===== src/rtl/if_id_queue.sv =====
// Fetch-to-decode instruction queue: small circular buffer of (PC, instruction)
// pairs with valid/ready on both sides and a synchronous flush for redirects.
`ifndef WORD_WIDTH
`define WORD_WIDTH 32
`endif

module if_id_queue #(
    parameter int WORD_WIDTH  = `WORD_WIDTH,
    parameter int INSTR_WIDTH = 32,
    parameter int DEPTH       = 4
) (
    input  logic                       CLK,
    input  logic                       RST,
    input  logic                       flush,
    input  logic                       in_valid,
    input  logic [WORD_WIDTH-1:0]      in_pc,
    input  logic [INSTR_WIDTH-1:0]     in_instr,
    output logic                       in_ready,
    output logic                       out_valid,
    output logic [WORD_WIDTH-1:0]      out_pc,
    output logic [INSTR_WIDTH-1:0]     out_instr,
    input  logic                       out_ready,
    output logic [$clog2(DEPTH):0]     count
);

    localparam int PTR_W = $clog2(DEPTH);
    localparam int CNT_W = PTR_W + 1;

    logic [WORD_WIDTH-1:0]  pc_mem    [DEPTH];
    logic [INSTR_WIDTH-1:0] instr_mem [DEPTH];

    logic [PTR_W-1:0] rd_ptr;
    logic [PTR_W-1:0] wr_ptr;
    logic [CNT_W-1:0] count_q;
    logic             push;
    logic             pop;

    // Handshake qualifiers depend only on registered occupancy.
    assign in_ready  = (count_q != CNT_W'(DEPTH));
    assign out_valid = (count_q != '0);
    assign push      = in_valid && in_ready;
    assign pop       = out_valid && out_ready;
    assign count     = count_q;

    always_ff @(posedge CLK) begin
        if (RST) begin
            rd_ptr  <= '0;
            wr_ptr  <= '0;
            count_q <= '0;
        end else if (flush) begin
            rd_ptr  <= '0;
            wr_ptr  <= '0;
            count_q <= '0;
        end else begin
            if (push)
                wr_ptr <= wr_ptr + 1'b1;
            if (pop)
                rd_ptr <= rd_ptr + 1'b1;
            if (push && !pop)
                count_q <= count_q + 1'b1;
            else if (pop && !push)
                count_q <= count_q - 1'b1;
        end
    end

    // Storage is never cleared; a flush or reset only drops the pointers.
    always_ff @(posedge CLK) begin
        if (push && !flush && !RST) begin
            pc_mem[wr_ptr]    <= in_pc;
            instr_mem[wr_ptr] <= in_instr;
        end
    end

    // Empty queue presents a zero PC and a NOP bubble rather than stale data.
    assign out_pc    = out_valid ? pc_mem[rd_ptr]    : '0;
    assign out_instr = out_valid ? instr_mem[rd_ptr] : '0;

endmodule


===== config.mk =====
export PLATFORM = asap7
export DESIGN_NAME = if_id_queue
export DESIGN_NICKNAME = d
export VERILOG_FILES = /design/src/rtl/if_id_queue.sv
export SDC_FILE = /design/constraint.sdc
export NUM_CORES = 1
export LEC_CHECK = 0
export ABC_AREA = 1
export ABC_CLOCK_PERIOD_IN_PS = 461
export BUFFER_PORTS_ARGS = -buffer_cell BUFx4_ASAP7_75t_R
export CORE_MARGIN = 2.5
export CORE_UTILIZATION = 50
export CORNER = TC
export DETAILED_ROUTE_END_ITERATION = 7
export HOLD_SLACK_MARGIN = 12.0
export PLACE_DENSITY = 0.7
export SLEW_MARGIN = 20
export SYNTH_ARGS = -nofsm -noshare
export SYNTH_HDL_FRONTEND = slang
export SYNTH_SLANG_ARGS = --single-unit

===== constraint.sdc =====
# times in ps, capacitances in fF
create_clock -name CLK -period 461 [get_ports CLK]
set_clock_uncertainty 10 [all_clocks]
set_input_delay 46.1 -clock CLK [delete_from_list [all_inputs] [get_ports CLK]]
set_output_delay 46.1 -clock CLK [all_outputs]
set_load 10 [all_outputs]

==> out/metrics.cfg, run 1 <==
[synthesis]
synth_top_area_share_pct = 38.7
yosys.cell_count.top_type = AO21x1
syn_area_um2 = 200
syn_area_per_cell_um2 = 0.121
ys_types = 22
synth-main-ff-cell = DFFHQNx1
ys_seq_elements = 265
synth_area_leaders = DFFHQNx1 39%, AO21x1 20%, OR4x1 9.8%
syn_inst = 1656
yosysWarnings = 1
synth_top_cells_by_count = 448 x AO21x1, 265 x DFFHQNx1, 203 x NAND2x1
synth.largest_area_cell = DFFHQNx1
synthesis.nets = 1725
yosysSeqAreaShare_pct = 38.7
async_flop_share_pct = 0

[setup_path]
cp-endpoint = out_instr[6]
start_kind = flop
setup.worst_path.class = flop to output pin
crit_path_max_fanout = 128
worstPathRequired_ps = 405
r2r_start = count[0]
worst_r2r_path_depth = 5
rrSetupSlack_ps = 76
critical_path.endpoint_type = output pin
timing.rr.end = pc_mem[3][8]
worstPathArrival_ps = 399

[layout]
n_fill_cell = 2148
drive_gt1_share_pct = 23.7
layout.nets = 1876
num_antenna_cells = 0
seq_area_um2 = 77.3
syn2layout_area_growth_pct = 12.8
final_core_util_pct = 57.3
multi_input_area_um2 = 106

[drt]
detail_route.wl_per_cell_um = 2.62
drc_errors = 0
first_pass_iters = 4
drtAntennaViolNets = 0
m3_length_um = 2450
drtIter0Drc = 327
via_per_inst = 8.12
wl_um = 5170
vias = 16006
wl_m2_um = 1930
wl_m4_um = 633

[sta]
clock.fmax_mhz = 2200
fin_hold_ws_ps = 18.4
finalSetupViolCount = 0
fin_tns_setup_ps = 0
slew_headroom_pct = 1.13
slew_viol_final = 0
period_share_pct = 98.8
hold_violations = 0
finalCriticalPeriod_ps = 455
setup_ws_ps = 5.53
rsz0062_at_grt = no
worstMarginPinSlew_ps = 316

[place]
hpwl_um = 2720
io_buffer_count = 137
gp_congestion = 0.526
pre_cts_ws_ps = 114

[clock_tree]
clockBufferDepth = 3
clk_pin_slew_ps = 15
cts_sinks = 265
h-tree-depth = 2
clk_latency_ps = 92
cts_root_buffer = BUFx4
cts_tree = done
cts_setup_buffers = 0
numCtsBuffers = 34

[die]
die_y_um = 25.0
start_util_pct = 50.8
fp-row-count = 73
die_x_um = 25.0
io_pins = 138
dieArea_um2 = 624
core-area_um2 = 393

[power]
switching_share_pct = 27.7
powerDensity_nw_per_um2 = 8230
seq_power_share_pct = 47.8
p_clk_share_pct = 29.0
p_int_uw = 1340
p_comb_share_pct = 23.2
power.switching_uw = 513
p_leak_uw = 0.203
peakVddDrop_mv = 2.26

[global_routing]
gr-max-usage-layer = M2
use_m4_pct = 2.90
grt_pass1_wl_um = 8000
grt_pass1_vias = 14544
grt-ovfl-total = 0
grt_max_degree = 197
grtUsagem3_pct = 19.2
track_usage_pct = 9.71
use_m2_pct = 23.2

[flow_run]
drv_cap = 0

[status]
status = completed

[hold_path]
hold_class = primary input to flop

-- timing repair --
| item | CTS | global route |
|---|---|---|
| hold endpoints to repair | 264 | 0 |
| hold buffers | 134 | 0 |
| setup endpoints to repair | 0 | 24 |
| resized for setup | 0 | 4 |
-- power groups by stage --
stage               combinational [uW]  clock, uW  sequential, uW
floorplan                          354          0             898
global placement                   407          0             905
detailed placement                 409          0             906
CTS                                430        542             886
global route                       448        565             890
finish                             430        537             886
-- per-stage QoR --
step / power [uW] / instances / area [um^2]
6_report: 1850 / 1972 / 225
5_1_grt: 1900 / 1972 / 225
4_1_cts: 1860 / 1972 / 225
3_5_place_dp: 1320 / 1783 / 208
3_3_place_gp: 1310 / 1783 / 208
2_1_floorplan: 1250 / 1656 / 200
-- placed cells by master, fill, tap and decap left out, drive strengths merged, types with 2 or more instances in the layout --
cell type | synthesis | final
DFFHQN | 265 | 265
NOR2 | 72 | 72
OA21 | 67 | 67
AOI21 | 68 | 68
AO21 | 448 | 448
NAND2 | 204 | 204
AND2 | 3 | 3
AND3 | 66 | 66
OR4 | 192 | 192
BUF | 179 | 348
XOR2 | 2 | 2
OAI21 | 6 | 6
INV | 79 | 80
-- worst min-delay path by stage --
| stage | start | end | slack (ps) | cells after the start |
|---|---|---|---|---|
| finish | in_pc[3] | pc_mem[3][3] | 18 | 5 |
| global route | in_pc[3] | pc_mem[0][3] | 12 | 5 |
| CTS | in_pc[3] | pc_mem[3][3] | 12 | 5 |
| detailed placement | instr_mem[3][29] | instr_mem[3][29] | 53 | 2 |
| global placement | rd_ptr[1] | flop | 51 | 2 |
| floorplan | instr_mem[3][0] | instr_mem[3][0] | 52 | 2 |
-- logic make-up after synthesis --
kind of cell	share of synthesized area [%]
compound gates	27.4
xor+xnor	0.241
buf+inv	8.40
flops	38.7
simple gates	25.2
-- critical path, stage by stage (launching register included) --
cell	delay, ps
DFFHQNx3	78
BUFx12f	41
AO21x1	46
AO21x1	25
AOI21x1	14
BUFx4	44
-- layer usage --
metal / part of all wire [%] / vias up
M1: - / 6073
M2: 37 / 8622
M3: 47 / 1166
M4: 12 / 145
M5: 3.0 / 0
M6: 0 / 0
M7: 0 / -
-- cell type report --
type | instances | share of cell area [%]
Clock buffer | 54 | 3.34
Multi-Input combinational cell | 1133 | 46.9
Timing Repair Buffer | 294 | 11.9
Inverter | 79 | 1.59
Sequential cell | 265 | 34.3
Tap cell | 146 | 1.89
Clock inverter | 1 | 0.0324
-- state kept, by name, indices dropped and copies added, names as in the netlist, named ones only --
register and count:
count 3, instr_mem 128, pc_mem 128, rd_ptr 2
wr_ptr 2
(Power assumes the default switching activity.)
==> run 2, diff against run 1 <==
--- a/config.mk
+++ b/config.mk
@@ -14,6 +14,7 @@
 export DETAILED_ROUTE_END_ITERATION = 7
 export HOLD_SLACK_MARGIN = 12.0
 export PLACE_DENSITY = 0.7
+export RECOVER_POWER = 50
 export SLEW_MARGIN = 20
 export SYNTH_ARGS = -nofsm -noshare
 export SYNTH_HDL_FRONTEND = slang
==> run 2 against run 1 <==
The run now ends with max-capacitance violations, max-slew violations, negative setup slack unresolved. Non-clock buffer count did not move. Clock power barely moved. Core utilization fell by 0.11 points. Via count fell by 0.37%. Sequential power barely moved. Setup slack got worse by 170 ps. First-iteration DRC count rose by 12%. Hold slack improved by 0.070 ps. Global-route usage did not move. Maximum frequency fell by 27%. Total power barely moved. Die area did not move. Largest cell class unchanged. Largest power group unchanged.
==> out/metrics.cfg, run 2 (synthesis gave the netlist of run 1 again) <==
[die]
dieArea_um2 = 624  ; unchanged
core-area_um2 = 393  ; unchanged
die_x_um = 25.0  ; unchanged
fp-row-count = 73  ; unchanged
die_y_um = 25.0  ; unchanged
start_util_pct = 50.8  ; unchanged
io_pins = 138  ; unchanged

[drt]
via_per_inst = 8.09  ; -0.37%
drtAntennaViolNets = 0  ; unchanged
wl_m2_um = 1920  ; -0.57%
first_pass_iters = 4  ; unchanged
drc_errors = 0  ; unchanged
wl_um = 5180  ; about the same
detail_route.wl_per_cell_um = 2.62  ; about the same
m3_length_um = 2470  ; +0.69%
vias = 15947  ; -0.37%
drtIter0Drc = 367  ; +12%
maxUsedRoutingLayer = M5
wl_m4_um = 636  ; +0.47%

[layout]
layout.nets = 1876  ; unchanged
final_core_util_pct = 57.2  ; -0.11 points
final_cell_mix = 448 x AO21x1, 263 x DFFHQNx1, 203 x NAND2x1, 192 x OR4x1, 153 x BUFx2
n_fill_cell = 2150  ; +0.093%
instances_no_fill = 1972  ; unchanged
final_common_cell = AO21x1
num_antenna_cells = 0  ; unchanged
syn2layout_area_growth_pct = 12.6
drive_gt1_share_pct = 23.7  ; unchanged

[sta]
fin_hold_ws_ps = 18.5  ; +0.0704 ps
clock.fmax_mhz = 1590  ; -27%
finalCriticalPeriod_ps = 628  ; +172 ps
worstMarginPinSlew_ps = 816  ; +500 ps
rsz0062_at_grt = no
finalSetupViolCount = 146  ; +146
period_share_pct = 136  ; +37 points
hold_violations = 0  ; unchanged
slew_viol_final = 448  ; +448
setup_ws_ps = -167  ; -172 ps
slew_headroom_pct = -155  ; -160 points

[place]
gp_congestion = 0.526  ; unchanged
dp_cells = 1783  ; unchanged
io_buffer_count = 137  ; unchanged
hpwl_um = 2720  ; unchanged

[hold_path]
hold_class = primary input to flop

[global_routing]
grt_max_degree = 197  ; unchanged
track_usage_pct = 9.71  ; unchanged
grt_pass1_wl_um = 8000  ; unchanged
grt-ovfl-total = 0  ; unchanged
grt_pass1_vias = 14544  ; unchanged

[clock_tree]
cts_setup_buffers = 0  ; unchanged
cts_sinks = 265  ; unchanged
numCtsBuffers = 34  ; unchanged
clk_pin_slew_ps = 15  ; about the same
clockBufferDepth = 3  ; unchanged
cts_root_buffer = BUFx4
h-tree-depth = 2  ; unchanged
cts_tree = done
clk_latency_ps = 93  ; about the same

[setup_path]
setup.worst_path.class = flop to flop
start_kind = flop
crit_path_max_fanout = 196  ; +53%
worstPathArrival_ps = 696  ; +297 ps
critical_path.endpoint_type = flop
worstPathRequired_ps = 530  ; +125 ps

[flow_run]
drv_cap = 2  ; +2

[power]
finalPower_uw = 1850  ; about the same
peakVddDrop_mv = 2.26  ; +0.19%
p_leak_uw = 0.202  ; -0.57%
powerDensity_nw_per_um2 = 8250  ; +0.15%

[status]
violations = max-capacitance violations, max-slew violations, negative setup slack
status = finished with violations

==> run 2: cell count changes in the layout (fill, tap and decap cells not counted) <==
cell	change
BUFx4	-3
BUFx2	+6
BUFx10	-2
BUFx6f	-1
==> run 2: path summary, 6_finish.rpt <==
path	depth (start not counted)	endpoint	slack, ps	start
max	5	pc_mem[0][20]	-167	count[0]
min	5	pc_mem[2][3]	18	in_pc[3]
max reg2reg	5	pc_mem[0][20]	-167	count[0]
min reg2reg	2	pc_mem[3][25]	54	pc_mem[3][25]
==> run 2: final cells by class <==
type / instances / area (um^2) / area share, %
clock buffer: 54 / 7.52 / 3.35
clock inverter: 1 / 0.0729 / 0.0324
inverter: 79 / 3.59 / 1.60
sequential: 265 / 77.3 / 34.4
multi-input combinational: 1133 / 106 / 47.0
timing repair buffer: 294 / 26.3 / 11.7
tap: 146 / 4.26 / 1.89
==> run 2: report_power, final <==
group	total [uW]	internal (uW)	switching (uW)
registers	886	836	50.0
clock network	538	297	241
logic	429	207	222
total	1850	1340	513
==> run 2: metrics by stage <==
step | setup TNS [ps] | setup WS, ps | instance area, um^2
final | -15114 | -167 | 225
after global routing | 0 | 6.26 | 225
after CTS | 0 | 12.9 | 225
after detailed placement | 0 | 114 | 208
after global placement | 0 | 114 | 208
after floorplan | 0 | 131 | 200
==> run 2: critical path, cell delays in order, from the launching register on <==
cell and delay (ps):
DFFHQNx1 77, NAND2x2 28, OAI21x1 20, BUFx4 85, OR4x1 139, NAND2x1 16
==> run 2: what timing repair did <==
action / in CTS / in global routing
endpoints found under the hold margin: 264 / 0
hold buffers: 134 / 0
resized for setup: 0 / 4
setup endpoints to repair: 0 / 24
==> run 2: layer usage <==
metal / GRT usage, % / vias to the layer above
M5: 1.87 / 0
M6: 0 / 0
M3: 19.2 / 1157
M1: - / 6073
M7: 0 / -
M4: 2.90 / 137
M2: 23.2 / 8580
==> run 3, diff against run 2 <==
--- a/config.mk
+++ b/config.mk
@@ -7,7 +7,7 @@
 export LEC_CHECK = 0
 export ABC_AREA = 1
 export ABC_CLOCK_PERIOD_IN_PS = 461
-export BUFFER_PORTS_ARGS = -buffer_cell BUFx4_ASAP7_75t_R
+export BUFFER_PORTS_ARGS = -buffer_cell BUFx2_ASAP7_75t_R
 export CORE_MARGIN = 2.5
 export CORE_UTILIZATION = 50
 export CORNER = TC
==> run 3 against run 2 <==
The run ends with max-slew violations unresolved. Combinational power up 2%. Routed wire length is 4.0% higher. Non-clock buffer count is 131 higher. Clock-buffer cell count shrank 3. Core utilization rose by 1.5 points. Hold slack got worse by 4.0 ps. Setup slack improved by 170 ps. First-iteration DRC count is 15% higher. Via count increased by 5.3%. Sequential share of layout area is 0.89 points lower. Critical path depth grew 1. Largest cell class unchanged.
==> out/metrics.cfg, run 3 (synthesis gave the netlist of run 1 again) <==
[die]
fp-row-count = 73  ; unchanged
die_x_um = 25.0  ; unchanged
dieArea_um2 = 624  ; unchanged
io_pins = 138  ; unchanged
start_util_pct = 50.8  ; unchanged
die_y_um = 25.0  ; unchanged
core-area_um2 = 393  ; unchanged

[global_routing]
grt-ovfl-total = 0  ; unchanged
track_usage_pct = 9.95  ; +0.24 points
grt_max_degree = 197  ; unchanged
grt_pass1_vias = 15096  ; +3.8%
use_m4_pct = 2.77  ; -0.13 points
use_m2_pct = 23.6  ; +0.46 points
gr-max-usage-layer = M2
grtUsagem3_pct = 20.1  ; +0.91 points
grt_pass1_wl_um = 8220  ; +2.7%

[sta]
clock.fmax_mhz = 2200  ; +38%
slew_headroom_pct = -33.5  ; +120 points
hold_violations = 0  ; unchanged
fin_hold_ws_ps = 14.4  ; -4.01 ps
worstMarginPinSlew_ps = 427  ; -389 ps
finalSetupViolCount = 0  ; -100%
slew_viol_final = 197  ; -56%
finalCriticalPeriod_ps = 455  ; -173 ps
rsz0062_at_grt = yes
period_share_pct = 98.6  ; -38 points

[power]
finalPower_uw = 1840  ; -0.55%
p_comb_share_pct = 23.8  ; +0.6 points
powerDensity_nw_per_um2 = 7990  ; -3.1%
switching_share_pct = 28.3  ; +0.61 points
seq_power_share_pct = 48.1  ; +0.3 points
peakVddDrop_mv = 2.26  ; about the same
power.switching_uw = 521  ; +1.6%
p_int_uw = 1320  ; -1.4%
p_leak_uw = 0.204  ; +1.0%
p_clk_share_pct = 28.2  ; -0.8 points

[hold_path]
hold_class = primary input to flop

[layout]
num_antenna_cells = 0  ; unchanged
seq_area_um2 = 77.3  ; unchanged
multi_input_area_um2 = 106  ; about the same
layout.nets = 2004  ; +6.8%
drive_gt1_share_pct = 28.7  ; +4.9 points
syn2layout_area_growth_pct = 15.5
final_common_cell = AO21x1
final_cell_mix = 448 x AO21x1, 398 x BUFx2, 263 x DFFHQNx1, 203 x NAND2x1, 192 x OR4x1
n_fill_cell = 2175  ; +1.2%

[clock_tree]
numCtsBuffers = 31  ; -8.8%
clk_latency_ps = 104  ; +11 ps
clockBufferDepth = 3  ; unchanged
h-tree-depth = 1  ; -1
clk_pin_slew_ps = 16  ; about the same
cts_root_buffer = BUFx4
cts_sinks = 265  ; unchanged
cts_tree = done

[setup_path]
cp_slowest_stage_delay_ps = 60  ; -79 ps
worst_path_max_delay_cell = DFFHQNx2
critical_path.endpoint_type = output pin
crit_path_max_fanout = 28  ; -86%
crit_top_cell = AO21x1
worstPathArrival_ps = 398  ; -298 ps
setup.worst_path.class = flop to output pin
worstPathRequired_ps = 405  ; -125 ps
start_kind = flop
worstPathCellList = INVx2, BUFx4f, AO21x1, AO21x1, AOI21x1, BUFx2
rrSetupSlack_ps = 18  ; +184 ps

[place]
hpwl_um = 2780  ; +2.0%
gp_congestion = 0.532  ; +1.1%
io_buffer_count = 137  ; unchanged

[drt]
detail_route.wl_per_cell_um = 2.56  ; -2.4%
drc_errors = 0  ; unchanged
drtIter0Drc = 422  ; +15%
first_pass_iters = 4  ; unchanged
vias = 16796  ; +5.3%
via_per_inst = 8.00  ; -1.1%
wl_um = 5380  ; +4.0%
drtAntennaViolNets = 0  ; unchanged

[status]
violations = max-slew violations
status = finished with violations

[flow_run]
drv_cap = 0  ; -2

-- run 3: power by group through the flow --
| stage | registers, uW | clock network (uW) | logic, uW |
|---|---|---|---|
| 3_3_place_gp | 906 | 0 | 393 |
| 4_1_cts | 885 | 520 | 434 |
| 3_5_place_dp | 907 | 0 | 396 |
| 6_report | 886 | 519 | 438 |
| 2_1_floorplan | 898 | 0 | 354 |
| 5_1_grt | 890 | 542 | 456 |
-- run 3: path summary, 6_finish.rpt --
path	start	endpoint	cells past startpoint
setup / recovery	flop	out_instr[20]	6
hold / removal	in_pc[24]	pc_mem[1][24]	6
setup reg to reg	count[0]	instr_mem[3][5]	5
hold reg to reg	pc_mem[3][18]	pc_mem[3][18]	2
-- run 3: metal layers --
layer / wire length [um] / share of wire, % / up-vias
M7: 0 / 0 / -
M6: 0 / 0 / 0
M5: 143 / 2.7 / 0
M4: 662 / 12 / 146
M3: 2620 / 49 / 1217
M2: 1950 / 36 / 9104
M1: - / - / 6329
-- run 3: per-stage QoR --
step / cells / worst slack (ps) / TNS [ps] / instance area (um^2) / utilization, %
after global routing: 2100 / -2.19 / -3.99 / 231 / 58.7
after floorplan: 1656 / 131 / 0 / 200 / -
after CTS: 2096 / 2.15 / 0 / 230 / 58.5
after global placement: 1788 / 112 / 0 / 204 / 51.9
after detailed placement: 1788 / 111 / 0 / 204 / 51.9
final: 2100 / 6.47 / 0 / 231 / 58.7
-- run 3: final cells by class --
cell class | count | area share, %
well taps | 146 | 1.85
flip-flops and latches | 265 | 33.5
clock inverters | 1 | 0.0316
clock buffers | 51 | 3.06
repair buffers | 425 | 14.2
multi-input cells | 1133 | 45.7
inverters | 79 | 1.57
-- run 3: worst max-delay path: cells and delay by family, from the launching register on --
| kind | cells | cell delay (ps) |
|---|---|---|
| DFF | 1 | 60 |
| buffers and inverters | 3 | 130 |
| AOI/OAI and AO/OA | 3 | 75 |
-- run 3: what timing repair did --
action,in CTS,in global routing
resized for setup,1,27
hold endpoints to repair,265,3
setup endpoints to repair,3,61
setup buffers,0,0
pin swaps,0,2
hold buffers,256,3
